### config.mk
export PLATFORM = ihp-sg13g2
export DESIGN_NAME = friscv_test_controller
export DESIGN_NICKNAME = d
export VERILOG_FILES = /design/src/rtl/friscv_sv_pkg.sv /design/src/rtl/friscv_sat_counter.sv /design/src/rtl/friscv_test_controller.sv
export SDC_FILE = /design/constraint.sdc
export NUM_CORES = 1
export LEC_CHECK = 0
export BUFFER_PORTS_ARGS = -buffer_cell sg13g2_buf_2
export CORE_MARGIN = 20
export CORE_UTILIZATION = 45
export CTS_CLUSTER_SIZE = 7
export DETAILED_ROUTE_END_ITERATION = 7
export GPL_TIMING_DRIVEN = 0
export HOLD_SLACK_MARGIN = 0.03
export PLACE_DENSITY_LB_ADDON = 0.3
export SKIP_CTS_REPAIR_TIMING = 1
export SYNTH_ARGS = -nofsm -noshare
export SYNTH_HDL_FRONTEND = slang
export SYNTH_HIERARCHICAL = 1
export SYNTH_SLANG_ARGS = --single-unit
### constraint.sdc
create_clock -name clk -period 3.2 [get_ports clk]
set_input_delay 0.32 -clock clk [delete_from_list [all_inputs] [get_ports clk]]
set_output_delay 0.32 -clock clk [all_outputs]
set_load 0.02 [all_outputs]
### src/rtl/friscv_sv_pkg.sv
// Shared types and constants for the FRiscV run controller.
package friscv_sv_pkg;

  // Run-controller states.
  typedef enum logic [1:0] {
    TC_IDLE,
    TC_RESET_HOLD,
    TC_RUN,
    TC_DONE
  } tc_state_t;

  // tohost value that signals a passing test; any other value is a failure.
  localparam int TC_TOHOST_PASS = 1;

  // Bits needed to hold values 0..n, never less than one bit.
  function automatic int tc_cnt_width(input int n);
    int w;
    w = $clog2(n + 1);
    return (w < 1) ? 1 : w;
  endfunction

endpackage

### src/rtl/friscv_sat_counter.sv
// Up-counter with synchronous clear and saturation at all-ones.
module friscv_sat_counter #(
  parameter int WIDTH = 32
) (
  input  logic             clk,
  input  logic             rst,
  input  logic             clr,
  input  logic             en,
  output logic [WIDTH-1:0] count
);

  logic [WIDTH-1:0] count_q;
  logic [WIDTH-1:0] count_d;

  // Clear has priority over counting; the count sticks at all-ones.
  always_comb begin
    count_d = count_q;
    if (clr) begin
      count_d = '0;
    end else if (en && (count_q != {WIDTH{1'b1}})) begin
      count_d = count_q + WIDTH'(1);
    end
  end

  // Count register, cleared by the system reset.
  always_ff @(posedge clk) begin
    if (rst) begin
      count_q <= '0;
    end else begin
      count_q <= count_d;
    end
  end

  assign count = count_q;

endmodule

### src/rtl/friscv_test_controller.sv
// Run controller for the FRiscV core: holds the core in reset, releases it,
// watches dmem writes to the tohost word for a verdict and enforces a
// cycle-count watchdog. Every output comes straight from a flop.
module friscv_test_controller
  import friscv_sv_pkg::*;
#(
  parameter int                ADDR_W         = 32,
  parameter int                DATA_W         = 32,
  parameter int                CNT_W          = 32,
  parameter int                RESET_CYCLES   = 5,
  parameter int                TIMEOUT_CYCLES = 100000,
  parameter logic [ADDR_W-1:0] TOHOST_ADDR    = 32'h0000_1000,
  parameter int                AUTO_START     = 1,
  parameter int                HOLD_ON_DONE   = 1
) (
  input  logic              clk,
  input  logic              rst,
  input  logic              start,
  input  logic              dmem_we,
  input  logic [ADDR_W-1:0] dmem_addr,
  input  logic [DATA_W-1:0] dmem_wdata,
  output logic              core_rst_n,
  output logic              busy,
  output logic              done,
  output logic              pass,
  output logic              fail,
  output logic              timeout,
  output logic [DATA_W-1:0] exit_code,
  output logic [CNT_W-1:0]  cycle_count
);

  localparam int               HOLD_W       = tc_cnt_width(RESET_CYCLES);
  localparam logic [HOLD_W-1:0] HOLD_LAST   = HOLD_W'(RESET_CYCLES - 1);
  localparam logic [CNT_W-1:0]  TIMEOUT_LAST = CNT_W'(TIMEOUT_CYCLES - 1);
  localparam bit               WDOG_EN      = (TIMEOUT_CYCLES != 0);
  localparam bit               AUTO_EN      = (AUTO_START != 0);
  localparam bit               HOLD_DONE_EN = (HOLD_ON_DONE != 0);

  tc_state_t state_q;
  tc_state_t state_d;

  logic              core_rst_n_q, core_rst_n_d;
  logic              busy_q, busy_d;
  logic              done_q, done_d;
  logic              pass_q, pass_d;
  logic              fail_q, fail_d;
  logic              timeout_q, timeout_d;
  logic [DATA_W-1:0] exit_code_q, exit_code_d;

  logic [HOLD_W-1:0] hold_cnt;
  logic [CNT_W-1:0]  run_cnt;
  logic              enter_hold;
  logic              in_run;
  logic              tohost_hit;
  logic              wdog_hit;

  assign in_run     = (state_q == TC_RUN);
  assign enter_hold = (state_d == TC_RESET_HOLD) && (state_q != TC_RESET_HOLD);
  assign tohost_hit = dmem_we && (dmem_addr == TOHOST_ADDR);
  assign wdog_hit   = WDOG_EN && (run_cnt == TIMEOUT_LAST);

  // Edges spent in RESET_HOLD; restarted on every entry.
  friscv_sat_counter #(.WIDTH(HOLD_W)) u_hold_cnt (
    .clk   (clk),
    .rst   (rst),
    .clr   (enter_hold),
    .en    (state_q == TC_RESET_HOLD),
    .count (hold_cnt)
  );

  // Edges spent in RUN, including the edge that leaves RUN; frozen in DONE.
  friscv_sat_counter #(.WIDTH(CNT_W)) u_run_cnt (
    .clk   (clk),
    .rst   (rst),
    .clr   (enter_hold),
    .en    (in_run),
    .count (run_cnt)
  );

  // State register; rst overrides every other input.
  always_ff @(posedge clk) begin
    if (rst) begin
      state_q <= TC_IDLE;
    end else begin
      state_q <= state_d;
    end
  end

  // Next-state logic. A tohost write and watchdog expiry both end the run.
  always_comb begin
    state_d = state_q;
    unique case (state_q)
      TC_IDLE: begin
        if (AUTO_EN || start) state_d = TC_RESET_HOLD;
      end
      TC_RESET_HOLD: begin
        if (hold_cnt == HOLD_LAST) state_d = TC_RUN;
      end
      TC_RUN: begin
        if (tohost_hit || wdog_hit) state_d = TC_DONE;
      end
      TC_DONE: begin
        if (start) state_d = TC_RESET_HOLD;
      end
      default: state_d = TC_IDLE;
    endcase
  end

  // Next values of the registered outputs. The tohost verdict beats the
  // watchdog when both land on the same edge.
  always_comb begin
    done_d      = done_q;
    pass_d      = pass_q;
    fail_d      = fail_q;
    timeout_d   = timeout_q;
    exit_code_d = exit_code_q;
    if (enter_hold) begin
      done_d      = 1'b0;
      pass_d      = 1'b0;
      fail_d      = 1'b0;
      timeout_d   = 1'b0;
      exit_code_d = '0;
    end else if (in_run && tohost_hit) begin
      done_d      = 1'b1;
      pass_d      = (dmem_wdata == DATA_W'(TC_TOHOST_PASS));
      fail_d      = (dmem_wdata != DATA_W'(TC_TOHOST_PASS));
      timeout_d   = 1'b0;
      exit_code_d = dmem_wdata >> 1;
    end else if (in_run && wdog_hit) begin
      done_d      = 1'b1;
      timeout_d   = 1'b1;
    end
    busy_d       = (state_d == TC_RESET_HOLD) || (state_d == TC_RUN);
    core_rst_n_d = (state_d == TC_RUN) || ((state_d == TC_DONE) && !HOLD_DONE_EN);
  end

  // Output registers.
  always_ff @(posedge clk) begin
    if (rst) begin
      core_rst_n_q <= 1'b0;
      busy_q       <= 1'b0;
      done_q       <= 1'b0;
      pass_q       <= 1'b0;
      fail_q       <= 1'b0;
      timeout_q    <= 1'b0;
      exit_code_q  <= '0;
    end else begin
      core_rst_n_q <= core_rst_n_d;
      busy_q       <= busy_d;
      done_q       <= done_d;
      pass_q       <= pass_d;
      fail_q       <= fail_d;
      timeout_q    <= timeout_d;
      exit_code_q  <= exit_code_d;
    end
  end

  assign core_rst_n  = core_rst_n_q;
  assign busy        = busy_q;
  assign done        = done_q;
  assign pass        = pass_q;
  assign fail        = fail_q;
  assign timeout     = timeout_q;
  assign exit_code   = exit_code_q;
  assign cycle_count = run_cnt;

endmodule

Yosys cells after proc, flatten, opt, wreduce, memory -nomap -nowiden

Index checks and enable logic that the tools add are counted.

Add/subtract/negate cells: 2
Equality and inequality tests: 13
Mux-type cells: 6
Reductions and logical operators: 12

Operators by type and width:

| cell                                             | count |
|---|---|
| adder 32 x 1 -> 32 bit (second input constant)   | 1 |
| == test 32 x 1 -> 1 bit (second input constant)  | 1 |
| == test 32 x 13 -> 1 bit (second input constant) | 1 |
| == test 32 x 17 -> 1 bit (second input constant) | 1 |
| != test 32 x 1 -> 1 bit (second input constant)  | 1 |
| != test 32 bit (second input constant)           | 1 |
| case mux 2 bit (4 select lines)                  | 1 |
| == test 2 bit (second input constant)            | 3 |
| logical AND 1 bit                                | 6 |
| 2-to-1 mux 2 bit                                 | 3 |
| == test 2 x 1 -> 1 bit (second input constant)   | 2 |
| adder 3 x 1 -> 3 bit (second input constant)     | 1 |
| == test 3 bit (second input constant)            | 1 |
| != test 3 bit (second input constant)            | 1 |
| OR reduction 3 bit                               | 1 |
| logical NOT 2 bit                                | 1 |
| logical OR 1 bit                                 | 2 |
| 2-to-1 mux 1 bit                                 | 2 |
| != test 2 x 1 -> 1 bit (second input constant)   | 1 |
| nonzero test 2 bit                               | 1 |
| OR reduction 2 bit                               | 1 |

Register bits: 74
Input port bits: 68
Word-level logic and storage cells: 43

Depth between registers and ports, before layout

Gate-level depths: netlist of run 1.

Word-level depth: 8
Depth in mapped cells: 7

Cells and area by module

Netlist of run 1, hierarchy kept.

Modules (own cells, without submodules):

| module                           | instances | cells an instance | area an instance (um2) | seq. area each (um2) |
|---|---|---|---|---|
| friscv_test_controller           | 1         | 214               | 3500.0                 | 1910.6 |
| friscv_sat_counter at u_run_cnt  | 1         | 207               | 3278.6                 | 1567.6 |
| friscv_sat_counter at u_hold_cnt | 1         | 15                | 290.3                  | 147.0 |

Least setup slack after synthesis of run 1

No wires, ideal clock.

Kind: register -> register
Start: register state_q[1]
End: register u_run_cnt.count_q[15], in the netlist u_run_cnt/count[15]
Library setup time: 128 ps
Data arrival time: 1523 ps
Slack: 1549 ps
Stages on the path, launching flop included: 7
Cells stage by stage: dfrbpq_1 nor2b_1 nand4_1 nor4_2 o21ai_1 or4_1 o21ai_1

Word-level cells in the longest chain between the ends: 5
Elaborated cells between the ends (all ways): 13
Classes of those cells: 5 x eq/ne; 4 x mux; 4 x reduce/logical

Ends and longest elaborated chain:

| item                                | line                         | RTL |
|---|---|---|
| start, declared                     | friscv_test_controller.sv:39 | `tc_state_t state_q;` |
| start signal, assigned              | friscv_test_controller.sv:85 | `state_q <= state_d;` |
| == test 2 bit (*)                   | friscv_test_controller.sv:57 | `assign in_run = (state_q == TC_RUN);` |
| net in_run                          | friscv_test_controller.sv:53 | `logic in_run;` |
| case mux 2 bit (4 select lines)     | friscv_test_controller.sv:92 | `unique case (state_q)` |
| == test 2 x 1 -> 1 bit              | friscv_test_controller.sv:58 | `assign enter_hold = (state_d == TC_RESET_HOLD) && (state_q != TC_RESET_HOLD);` |
| logical AND 1 bit                   | friscv_test_controller.sv:58 |  |
| OR reduction 2 bit (no source line) | --                           |  |
| end signal, assigned                | friscv_sat_counter.sv:30     | `count_q <= count_d;` |
| end, declared                       | friscv_sat_counter.sv:12     | `logic [WIDTH-1:0] count_q;` |

Mark *: on every way through the listed nets, which the timed path passes. The rest lies on a longest branch.
A chain may end at the register's enable or synchronous reset.

Worst setup path after layout of run 1

Start: register state_q[1]
End: register u_run_cnt.count_q[16], in the netlist u_run_cnt/count[16]

The elaborated chain is that of the path after synthesis.

==> summary by stage, run 1 <==
Finish
The count of inserted antenna diode cells is 0. The share of cells above drive strength 1 is 0.240. At the end of the flow, the number of nets in the layout was 752. Relative to the synthesized area, the layout overhead comes to 33.0%.

The number of non-filler instances in the completed layout is 688. The leading cell type in the layout, fill and taps excluded is sg13g2_buf_2. After routing the design area is 0.00940 sq mm.

Leaving out fill and tap cells, the most frequent cells in the layout are sg13g2_buf_2 (137), sg13g2_dfrbpq_1 (74), sg13g2_tiehi (74).

Pwr
The total power is 0.00195 W. In this run the static leakage power is 395 nW. The cell area power density is 207 mW/mm^2. The maximum ir drop on the vdd rail is 3590 uV.

STA
The transition time of the tightest slew-check pin is 416 ps. The total count of hold-check failures in the final report is 0. On the final layout, the worst hold slack is 166 ps. The final worst clock skew is 6.41 ps.

In the finished design, the share of the clock period the worst path needs comes to 0.648. The max-fanout violation count was 1. The number of pins with negative max-slew slack in the final report was 0. The fmax is 0.482 GHz. The routed design could run at a clock period as short as 2070 ps. Setup violations remaining at the end of the flow were counted as 0. The total negative slack is 0 ps.

Setup repair after global routing left no endpoint under its margin. The worst pin sits at a relative slew slack of 0.834.

Floorplan
The die is 165 um tall. The core region is 0.0151 sq mm. The floorplan step defined a die boundary enclosing 0.0273 sq mm. The number of placement rows is 32. The count of pins on the block boundary is 138. The initial utilization of the core area, before any placement, comes to 0.468. For this floorplan the total number of well-tap instances is 0. The die width is 165 um.

Synthesis
In this run, synthesis produced a sequential element count of 74. The total number of yosys warnings is 5. After synthesis, the cell types taking the most area are sg13g2_dfrbpq_1 (51%), sg13g2_a21oi_1 (6.9%), sg13g2_nand2_1 (5.0%), sg13g2_nand2b_1 (4.6%), sg13g2_nor4_1 (3.1%). Summed over all instances, the cell type with the most area after synthesis is sg13g2_dfrbpq_1.

The cell count after synthesis is 436. Summing every instance area after synthesis gives 0.00707 sq mm. The portion of synthesized cell area occupied by the leading cell type is 0.513. The synthesized netlist contains 31 unique library cells. For this run, the leading register cell type out of synthesis is sg13g2_dfrbpq_1.

After synthesis, the mean cell area works out to 16.2 sq um. The share of synthesized area occupied by flip-flops and latches is 0.513.

Clock network
The number of buffers on the longest clock path is 2. The number of buffers created by CTS is 17. Clock latency on the worst-skew pair, taken at its later pin, is 330 ps. CTS placed an instance of sg13g2_buf_4 at the clock tree root. The TritonCTS clock tree is done. The H-tree depth reported by CTS is 4. The total number of clock tree sinks is 74. The clock-pin slew on the worst setup and hold paths is 30 ps.

Setup path
The worst setup path is captured at a register. The classification of the worst setup path is reg2reg. For this run, the slowest stage of the critical path takes 340 ps. The largest fanout on the critical path is 8.

The critical path goes through nor2b_1 -> buf_1 -> nand4_1 -> nor4_2 -> buf_1 -> o21ai_1 -> or3_1 -> a21oi_1. The slowest library cell on the worst path is sg13g2_nand4_1. For the worst flop-to-flop path, the logic depth is 8. Data on the critical path arrives at its endpoint at 2270 ps. Counting stages on the worst path, the most repeated cell is sg13g2_buf_1. STA puts the critical path data required time at 3400 ps. The startpoint kind of the worst setup timing path is a register.

Placement
The post-detailed-placement half-perimeter wirelength is 13600 um. Counting tap cells, the placed design contains a total of 665 instances. The placed cell area is 0.00898 sq mm. The number of buffer cells added on primary ports is 136. The final RePlAce weighted congestion is 0.600.

Hold path
In this run the worst hold path is classified as in2reg. The number of cells on the worst hold path is 3.

Global route
The wire length of the first global-routing pass is 25500 um. In the global route stage, Metal4 resource usage came out at 0.00118. For this run, the total global-route usage over all layers was measured as 0.0835. For this run, global-route usage on Metal3 was measured as 0.132. The via count of the first global-routing pass came to 3912.

Entering global routing, the biggest net connects 17 pins. The initial antenna violation count is 0. After global routing, the most crowded layer is Metal2. The global-route congestion overflow total is 0. The Metal2 track demand over resource in global routing is 0.210.

Route
The average wire per standard cell is 24.3 um. Before antenna repair, the detailed router went through 4 iterations. The initial DRC count is 250. The sum of routed wire length over all layers is 16700 um.

For this run, design rule violations remaining after detail routing come to 0. The number of vias per cell after detailed routing is 5.63. Once detail routing completed, the nets flagged for antenna violations numbered 0.

The final route contains 3875 vias.

Outcome
The checks that failed: max-fanout violations. The run finished, with violations left.

Run
Across the run, the number of max-cap violations was 0.
[through the flow]
step / worst slack (ps) / utilization
after floorplan: 1550 / -
after global placement: 1040 / 0.584
after detailed placement: 1110 / 0.595
after CTS: 1100 / 0.623
after global routing: 869 / 0.623
final: 1130 / 0.623
[worst max-delay path, delay by kind of cell (launching register included)]
kind / cells / cell delay [ps]
flip-flops: 1 / 220
AND/OR/NAND/NOR: 4 / 950
AO/OA/AOI/OAI: 2 / 330
buffers and inverters: 2 / 430
[report_power, final]
part / total [W] / switching [W] / internal (W)
combinational: 0.0000635 / 0.0000358 / 0.0000277
sequential: 0.00125 / 0.00000104 / 0.00125
clock: 0.000633 / 0.000251 / 0.000382
total: 0.00195 / 0.000288 / 0.00166
[synthesized netlist by cell type (3+ instances only)]
master and count:
sg13g2_and3_1 6, sg13g2_nor2b_1 10, sg13g2_nor4_1 20, sg13g2_nand4_1 16, sg13g2_buf_1 16, sg13g2_nand3_1 23
sg13g2_o21ai_1 24, sg13g2_or3_1 14, sg13g2_nor4_2 6, sg13g2_nand2_1 49, sg13g2_nor3_1 12, sg13g2_and4_1 10
sg13g2_tiehi 3, sg13g2_xor2_1 4, sg13g2_nand2b_1 36, sg13g2_nor2_1 26, sg13g2_a21oi_1 54, sg13g2_dfrbpq_1 74
sg13g2_and2_1 5, sg13g2_inv_1 12, sg13g2_or4_1 3
[kinds of logic after synthesis]
| group | share of synthesized area |
|---|---|
| simple gates | 0.333 |
| other cells | 0.00411 |
| xor+xnor | 0.0123 |
| buf+inv | 0.0336 |
| flops | 0.513 |
| compound gates | 0.104 |
[sequential cells by signal, indices dropped and copies added, names as in the netlist]
signal and count:
fail 1, u_run_cnt/count 32, exit_code 31, busy 1
core_rst_n 1, done 1, pass 1, u_hold_cnt/count 3
timeout 1, state_q 2
[layer usage]
metal / share of wire / wire (um) / vias to the layer above
Metal4: 0.023 / 385 / 9
Metal5: 0.0043 / 72 / -
Metal2: 0.54 / 8990 / 1733
Metal3: 0.44 / 7280 / 93
Metal1: - / - / 2040
[path summary, 6_finish.rpt]
path / start / to / slack, ps
worst min register to register: exit_code[26] / exit_code[26] / 300
worst min-delay path: dmem_wdata[3] / exit_code[2] / 170
worst max register to register: state_q[1] / u_run_cnt/count[16] / 1130
worst max-delay path: state_q[1] / u_run_cnt/count[16] / 1130
[final cells by class]
cell class | instances | area, sq um
Fill cell | 823 | 5690
Sequential cell | 74 | 3630
Multi-Input combinational cell | 327 | 3180
Timing Repair Buffer | 158 | 1390
Tie cell | 75 | 544
Clock buffer | 17 | 392
Buffer | 19 | 172
Inverter | 12 | 65.3
Clock inverter | 6 | 32.7
(Power assumes the default switching activity.)
==> run 2: changes to the inputs <==
Clock period 3.2 ns to 1.7 ns, I/O delays scaled along.
==> run 2 against run 1 <==
The flow still finishes with violations (max-fanout violations). Sequential share of layout area fell by 2.4 points. Power up 91%. Clock skew shrank 0.55 ps. Clock-buffer cell count unchanged. Sequential power up 89%. Flip-flop and latch count did not move. Die area did not move. Cell area rose by 6.8%. Critical path depth increased by 1. First-iteration DRC count is 8.0% higher.
==> summary by stage, run 2 (synthesis gave the netlist of run 1 again) <==
Route
The number of remaining DRC errors was 0 (unchanged). The first-pass iteration count of the detailed router was 4 (unchanged). The initial DRC count is 270 (was 250). The routed via count is 4139 (was 3875). The number of vias per cell after detailed routing came to 5.66 (was 5.63).

The sum of routed wire length over all layers is 17900 um (was 16700 um). The average wire per standard cell was 24.5 um (was 24.3 um). The post-detailed-route count of antenna-violating nets is 0 (unchanged).

Floorplan
The total die area is 0.0273 sq mm (unchanged). The die height is 165 um (unchanged). The number of placement rows is 32 (unchanged). The core outline area is 0.0151 sq mm (unchanged).

The die width is 165 um (unchanged). The number of well-tap cells placed is 0 (unchanged). The initial cell density of the core is 0.468 (unchanged).

The count of pins on the block boundary is 138 (unchanged).

Global route
The initial antenna violation count is 0 (unchanged). The pin count of the biggest net entering global routing was 17 (unchanged). The Metal2 track demand over resource in global routing came to 0.210 (unchanged).

The global routing usage on Metal4 was 0.00118 (unchanged). The wire length of the first global-routing pass is 25500 um (unchanged). The global-route Metal3 utilization is 0.132 (unchanged).

The global routing usage summed across all routing layers is 0.0835 (unchanged). The peak-usage layer in the global routing report is Metal2 (unchanged). The via count of the first global-routing pass was 3912 (unchanged). The global-route congestion overflow total is 0 (unchanged).

Finish
The number of nets at the end of the flow came to 795 (was 752). The area of the multi-input gates is 0.00318 sq mm (about the same). The area growth from synthesis to final layout is 42.0% (was 33.0%). The post-layout instance area is 0.0100 sq mm (was 0.00940 sq mm). The count of fill cells added during filler insertion was 755 (was 823). Top library cells by usage in the layout, fill and taps aside: sg13g2_buf_2 (142), sg13g2_tiehi (74), sg13g2_dfrbpq_1 (73) (was sg13g2_buf_2 (137), sg13g2_dfrbpq_1 (74), sg13g2_tiehi (74)).

The leading cell type in the layout, fill and taps excluded is sg13g2_buf_2 (unchanged). The number of flip-flops under the largest register name is 32 (unchanged). The count of inserted antenna diode cells is 0 (unchanged). The storage element area is 0.00363 sq mm (about the same). The share of cells above drive strength 1 came to 0.241 (was 0.240).

The final standard cell utilization of the core is 0.665 (was 0.623).

Outcome
Failing checks: max-fanout violations (unchanged). Outcome: complete, but fails checks (unchanged).

STA
The final setup slack of the worst path is 120 ps (was 1130 ps). The number of pins with negative max-slew slack in the final report is 0 (unchanged). The final clock period utilization by the worst path is 0.929 (was 0.648). The final critical path time including I/O delays and setup is 1580 ps (was 2070 ps). The transition time of the tightest slew-check pin was 416 ps (about the same). The final worst clock skew came to 5.86 ps (was 6.41 ps).

The total negative slack was 0 ps (unchanged). The total count of hold-check failures in the final report is 0 (unchanged). The fmax is 0.633 GHz (was 0.482 GHz).

The relative slew slack is 0.834 (about the same). The max-fanout violation count came to 1 (unchanged). Setup repair after global routing missed its margin: false (unchanged). The total of endpoints with negative setup slack in the final report is 0 (unchanged).

Setup path
The startpoint kind of the worst setup timing path is a register (unchanged). The largest fanout on the critical path is 8 (unchanged). The classification of the worst setup path is reg2reg (unchanged). Ordered cell list for the critical path: nor2b_2 -> buf_4 -> nand4_1 -> buf_4 -> buf_1 -> nor4_2 -> nand2_1 -> or3_1 -> a21oi_1 (was nor2b_1 -> buf_1 -> nand4_1 -> nor4_2 -> buf_1 -> o21ai_1 -> or3_1 -> a21oi_1). The critical path required time is 1910 ps (was 3400 ps). The element type at the critical path end is a register (unchanged).

The arrival time of the worst setup path is 1790 ps (was 2270 ps). The largest incremental delay on the critical path is 270 ps (was 340 ps). The library cell appearing most often on the critical path is sg13g2_buf_4 (was sg13g2_buf_1). The slowest library cell on the worst path was sg13g2_nor4_2 (was sg13g2_nand4_1).

Placement
The number of buffer cells added on primary ports is 136 (unchanged). The placed cell area is 0.00898 sq mm (unchanged). The pre-CTS setup slack is -387 ps (was 1110 ps).

The post-detailed-placement half-perimeter wirelength is 13600 um (unchanged). The final RePlAce weighted congestion was 0.600 (unchanged).

Clock network
The number of buffers on the longest clock path is 2 (unchanged). The TritonCTS clock tree is done (unchanged). The total number of clock tree sinks is 74 (unchanged). The H-tree depth reported by CTS came to 4 (unchanged).

The clock-pin slew on the worst setup and hold paths is 30 ps (about the same). The number of buffers created by CTS is 17 (unchanged). The clock latency of the later-clocked register in the worst-skew pair is 330 ps (about the same). The clock root buffer was sg13g2_buf_4 (unchanged).

Hold path
The class of the tightest hold or removal check is in2reg (unchanged).

Run
The count of max-cap constraint violations was 0 (unchanged).

Pwr
The static leakage power came to 375 nW (was 395 nW). The maximum ir drop on the vdd rail came to 5380 uV (was 3590 uV). The cell area power density is 371 mW/mm^2 (was 207 mW/mm^2).
[run 2: area by class of cell]
class	instances	area share
clock inverter	6	0.00325
clock buffer	17	0.0390
tie	75	0.0542
sequential	74	0.361
buffer	19	0.0172
multi-input combinational	327	0.317
inverter	12	0.00651
timing repair buffer	201	0.202
[run 2: power breakdown]
| group | switching, W | internal (W) | total (W) |
|---|---|---|---|
| combinational | 0.0000758 | 0.0000903 | 0.000166 |
| sequential | 0.00000208 | 0.00236 | 0.00236 |
| clock | 0.000480 | 0.000719 | 0.00120 |
| total | 0.000558 | 0.00317 | 0.00372 |
[run 2: through the flow]
| step | hold slack (ps) | instances | power [W] |
|---|---|---|---|
| global route | 31.7 | 731 | 0.00382 |
| global placement | 293 | 643 | 0.00249 |
| floorplan | 226 | 507 | 0.00243 |
| finish | 29.6 | 731 | 0.00372 |
| detailed placement | 295 | 665 | 0.00250 |
| CTS | 1.66 | 688 | 0.00370 |
[run 2: critical path, delay by kind of cell, from the launching register on]
kind,cells,cell delay (ps)
AO/OA/AOI/OAI,1,70
AND/OR/NAND/NOR,5,850
buffers and inverters,3,320
flip-flops,1,210
[run 2: per-layer routing]
| metal | wire [um] | share of wire | vias up |
|---|---|---|---|
| Metal5 | 46 | 0.0026 | - |
| Metal4 | 715 | 0.040 | 10 |
| Metal3 | 7520 | 0.42 | 138 |
| Metal2 | 9610 | 0.54 | 1868 |
| Metal1 | - | - | 2123 |
[run 2: worst paths after layout]
| path | from | to | slack (ps) | cells past startpoint |
|---|---|---|---|---|
| max | state_q[1] | u_run_cnt/count[19] | 120 | 9 |
| min | dmem_wdata[25] | exit_code[24] | 30 | 3 |
| max reg2reg | state_q[1] | u_run_cnt/count[19] | 120 | 9 |
| min reg2reg | exit_code[11] | exit_code[11] | 310 | 2 |
==> run 3: changes to the inputs <==
Settings changed: ABC_AREA from default to 0, PLACE_DENSITY from default to 0.82, PLACE_DENSITY_LB_ADDON 0.3 to default.
==> run 3 against run 2 <==
The flow still finishes with violations (max-fanout violations). Die area stayed put. Critical path type unchanged. Utilization grew 0.16 points. Register-to-register slack worse by 30 ps. First-iteration DRC count grew 28%.
==> summary by stage, run 3 (synthesis gave the netlist of run 1 again) <==
Finish
The area growth from synthesis to final layout came to 42.4% (was 42.0%). The number of nets at the end of the flow is 798 (was 795). The count of fill cells added during filler insertion came to 726 (was 755). The post-layout instance area is 0.0101 sq mm (was 0.0100 sq mm). The number of non-filler instances in the completed layout is 734 (was 731). The count of inserted antenna diode cells is 0 (unchanged). The number of flip-flops under the largest register name is 32 (unchanged). The share of cells above drive strength 1 is 0.238 (was 0.241). Top library cells by usage in the layout, fill and taps aside: sg13g2_buf_2 (143), sg13g2_dfrbpq_1 (74), sg13g2_tiehi (74) (was sg13g2_buf_2 (142), sg13g2_tiehi (74), sg13g2_dfrbpq_1 (73)).

The final standard cell utilization of the core is 0.667 (was 0.665). The leading cell type in the layout, fill and taps excluded is sg13g2_buf_2 (unchanged).

Placement
The final RePlAce weighted congestion is 0.576 (was 0.600). The number of buffer cells added on primary ports is 136 (unchanged). The placed cell area is 0.00898 sq mm (unchanged).

The cell count after placement is 665 (unchanged). The post-detailed-placement half-perimeter wirelength is 14000 um (was 13600 um).

Floorplan
The total die area is 0.0273 sq mm (unchanged). The die height came to 165 um (unchanged). The initial cell density of the core is 0.468 (unchanged). The die width came to 165 um (unchanged). The number of placement rows is 32 (unchanged). The count of pins on the block boundary was 138 (unchanged). The core outline area is 0.0151 sq mm (unchanged). The number of well-tap cells placed is 0 (unchanged).

Global route
The via count of the first global-routing pass is 4000 (was 3912). The wire length of the first global-routing pass came to 26100 um (was 25500 um). The global-route congestion overflow total is 0 (unchanged). The initial antenna violation count was 0 (unchanged). The global routing usage summed across all routing layers is 0.0855 (was 0.0835). The pin count of the biggest net entering global routing is 17 (unchanged).

Route
The sum of routed wire length over all layers is 18700 um (was 17900 um). The number of remaining DRC errors came to 0 (unchanged). The post-detailed-route count of antenna-violating nets was 0 (unchanged). The first-pass iteration count of the detailed router is 4 (unchanged). The average wire per standard cell came to 25.4 um (was 24.5 um).

The routed via count is 4164 (was 4139). The initial DRC count is 346 (was 270). The number of vias per cell after detailed routing is 5.67 (was 5.66).

Clock network
The clock-pin slew on the worst setup and hold paths was 30 ps (about the same). The clock root buffer is sg13g2_buf_4 (unchanged). The number of buffers created by CTS is 17 (unchanged). The H-tree depth reported by CTS was 4 (unchanged). The clock latency of the later-clocked register in the worst-skew pair was 330 ps (about the same). The TritonCTS clock tree is done (unchanged). The number of buffers on the longest clock path was 2 (unchanged). The total number of clock tree sinks was 74 (unchanged).

Setup path
The arrival time of the worst setup path is 1800 ps (was 1790 ps). The slowest library cell on the worst path is sg13g2_dfrbpq_1 (was sg13g2_nor4_2). The startpoint of the worst setup timing path was state_q[1] (unchanged). The setup slack of the most critical reg-to-reg path is 90 ps (was 120 ps). The startpoint kind of the worst setup timing path is a register (unchanged). The library cell appearing most often on the critical path is sg13g2_buf_2 (was sg13g2_buf_4). The critical path required time is 1890 ps (was 1910 ps). The reg-to-reg endpoint is exit_code[30] (was u_run_cnt/count[19]).

The dominant delay contributor by cell family on the critical path was buffers and inverters (was simple AND/OR/NAND/NOR gates). The worst reg-to-reg path cell count is 10 (was 9). The number of buffers and inverters on the critical path came to 5 (was 3).

Ordered cell list for the critical path: nor2b_2 -> buf_8 -> nand3_1 -> nor4_2 -> buf_2 -> buf_2 -> buf_8 -> buf_2 -> nand2_1 -> a21oi_1 (was nor2b_2 -> buf_4 -> nand4_1 -> buf_4 -> buf_1 -> nor4_2 -> nand2_1 -> or3_1 -> a21oi_1). The critical path capture point is exit_code[30] (was u_run_cnt/count[19]). The cell depth of the worst setup path was 10 (was 9). The classification of the worst setup path was reg2reg (unchanged). The origin of the critical flop-to-flop path is state_q[1] (unchanged). The largest fanout on the critical path is 8 (unchanged). The element type at the critical path end is a register (unchanged). The largest incremental delay on the critical path came to 220 ps (was 270 ps).

STA
The max-fanout violation count is 1 (unchanged). The number of pins with negative max-slew slack in the final report came to 0 (unchanged). The fmax is 0.622 GHz (was 0.633 GHz). The final clock period utilization by the worst path is 0.945 (was 0.929). Setup repair after global routing missed its margin: false (unchanged).

The total count of hold-check failures in the final report was 0 (unchanged). The final critical path time including I/O delays and setup is 1610 ps (was 1580 ps). The transition time of the tightest slew-check pin came to 430 ps (was 416 ps). The final worst clock skew is 4.88 ps (was 5.86 ps). The relative slew slack was 0.829 (was 0.834). The minimum hold slack is 50.0 ps (was 29.6 ps). The total of endpoints with negative setup slack in the final report is 0 (unchanged).

Pwr
The share of total power consumed by net switching came to 0.149 (was 0.150). The combinational fraction of design power is 0.046 (was 0.045). The cell area power density came to 370 mW/mm^2 (was 371 mW/mm^2).

The clock network fraction of total power came to 0.321 (was 0.322). The static leakage power is 378 nW (was 375 nW). The switching power summed over all nets is 0.000556 W (was 0.000558 W).

The fraction of power consumed by sequential logic is 0.634 (was 0.633). The total power is 0.00372 W (about the same). The internal power came to 0.00317 W (about the same). The maximum ir drop on the vdd rail is 33000 uV (was 5380 uV).

Outcome
Outcome: complete, but fails checks (unchanged). Failing checks: max-fanout violations (unchanged).

Run
The count of max-cap constraint violations is 0 (unchanged).

Hold path
The class of the tightest hold or removal check is in2reg (unchanged).
run 3: cell count changes in the layout (fill, tap and decap cells not counted):
cell,before,now
sg13g2_buf_4,5,3
sg13g2_dfrbpq_1,73,74
sg13g2_buf_1,41,44
sg13g2_dfrbpq_2,1,0
sg13g2_buf_8,18,19
sg13g2_buf_2,142,143
run 3: layout make-up:
type | instances | area [sq um] | share of cell area
clock buffers | 17 | 392 | 0.0389
clock inverters | 6 | 32.7 | 0.00325
tie cells | 75 | 544 | 0.0541
repair buffers | 204 | 2050 | 0.204
flip-flops and latches | 74 | 3630 | 0.360
inverters | 12 | 65.3 | 0.00649
plain buffers | 19 | 172 | 0.0171
multi-input cells | 327 | 3180 | 0.316
run 3: tightest hold or removal path: stages:
cell	delay, ps
sg13g2_buf_2	60
sg13g2_nor2_1	40
sg13g2_a21o_1	80
run 3: how the worst min path moves through the flow:
stage,startpoint,endpoint,depth (start not counted)
6_report,rst,busy,3
5_1_grt,rst,busy,3
4_1_cts,dmem_wdata[13],exit_code[12],3
3_5_place_dp,exit_code[24],exit_code[24],2
3_3_place_gp,exit_code[27],exit_code[27],2
2_1_floorplan,rst,state_q[0],1
run 3: routing by layer:
| layer | wire (um) | global-route usage | part of all wire | vias up |
|---|---|---|---|---|
| Metal2 | 10200 | 0.220 | 0.55 | 1881 |
| Metal1 | - | - | - | 2123 |
| Metal5 | 0 | 0 | 0 | - |
| Metal4 | 843 | 0 | 0.045 | 0 |
| Metal3 | 7590 | 0.132 | 0.41 | 160 |
run 3: stage by stage:
step / setup TNS [ps] / worst slack [ps]
global route: 0 / 2.82
floorplan: 0 / 49.1
finish: 0 / 93.5
global placement: -4320 / -406
detailed placement: -8510 / -314
CTS: -9390 / -331
run 3: power groups by stage:
stage	combinational [W]	sequential (W)	clock (W)
3_3_place_gp	0.000109	0.00238	0
4_1_cts	0.000117	0.00236	0.00122
6_report	0.000170	0.00236	0.00119
5_1_grt	0.000185	0.00236	0.00128
2_1_floorplan	0.0000428	0.00238	0
3_5_place_dp	0.000117	0.00238	0
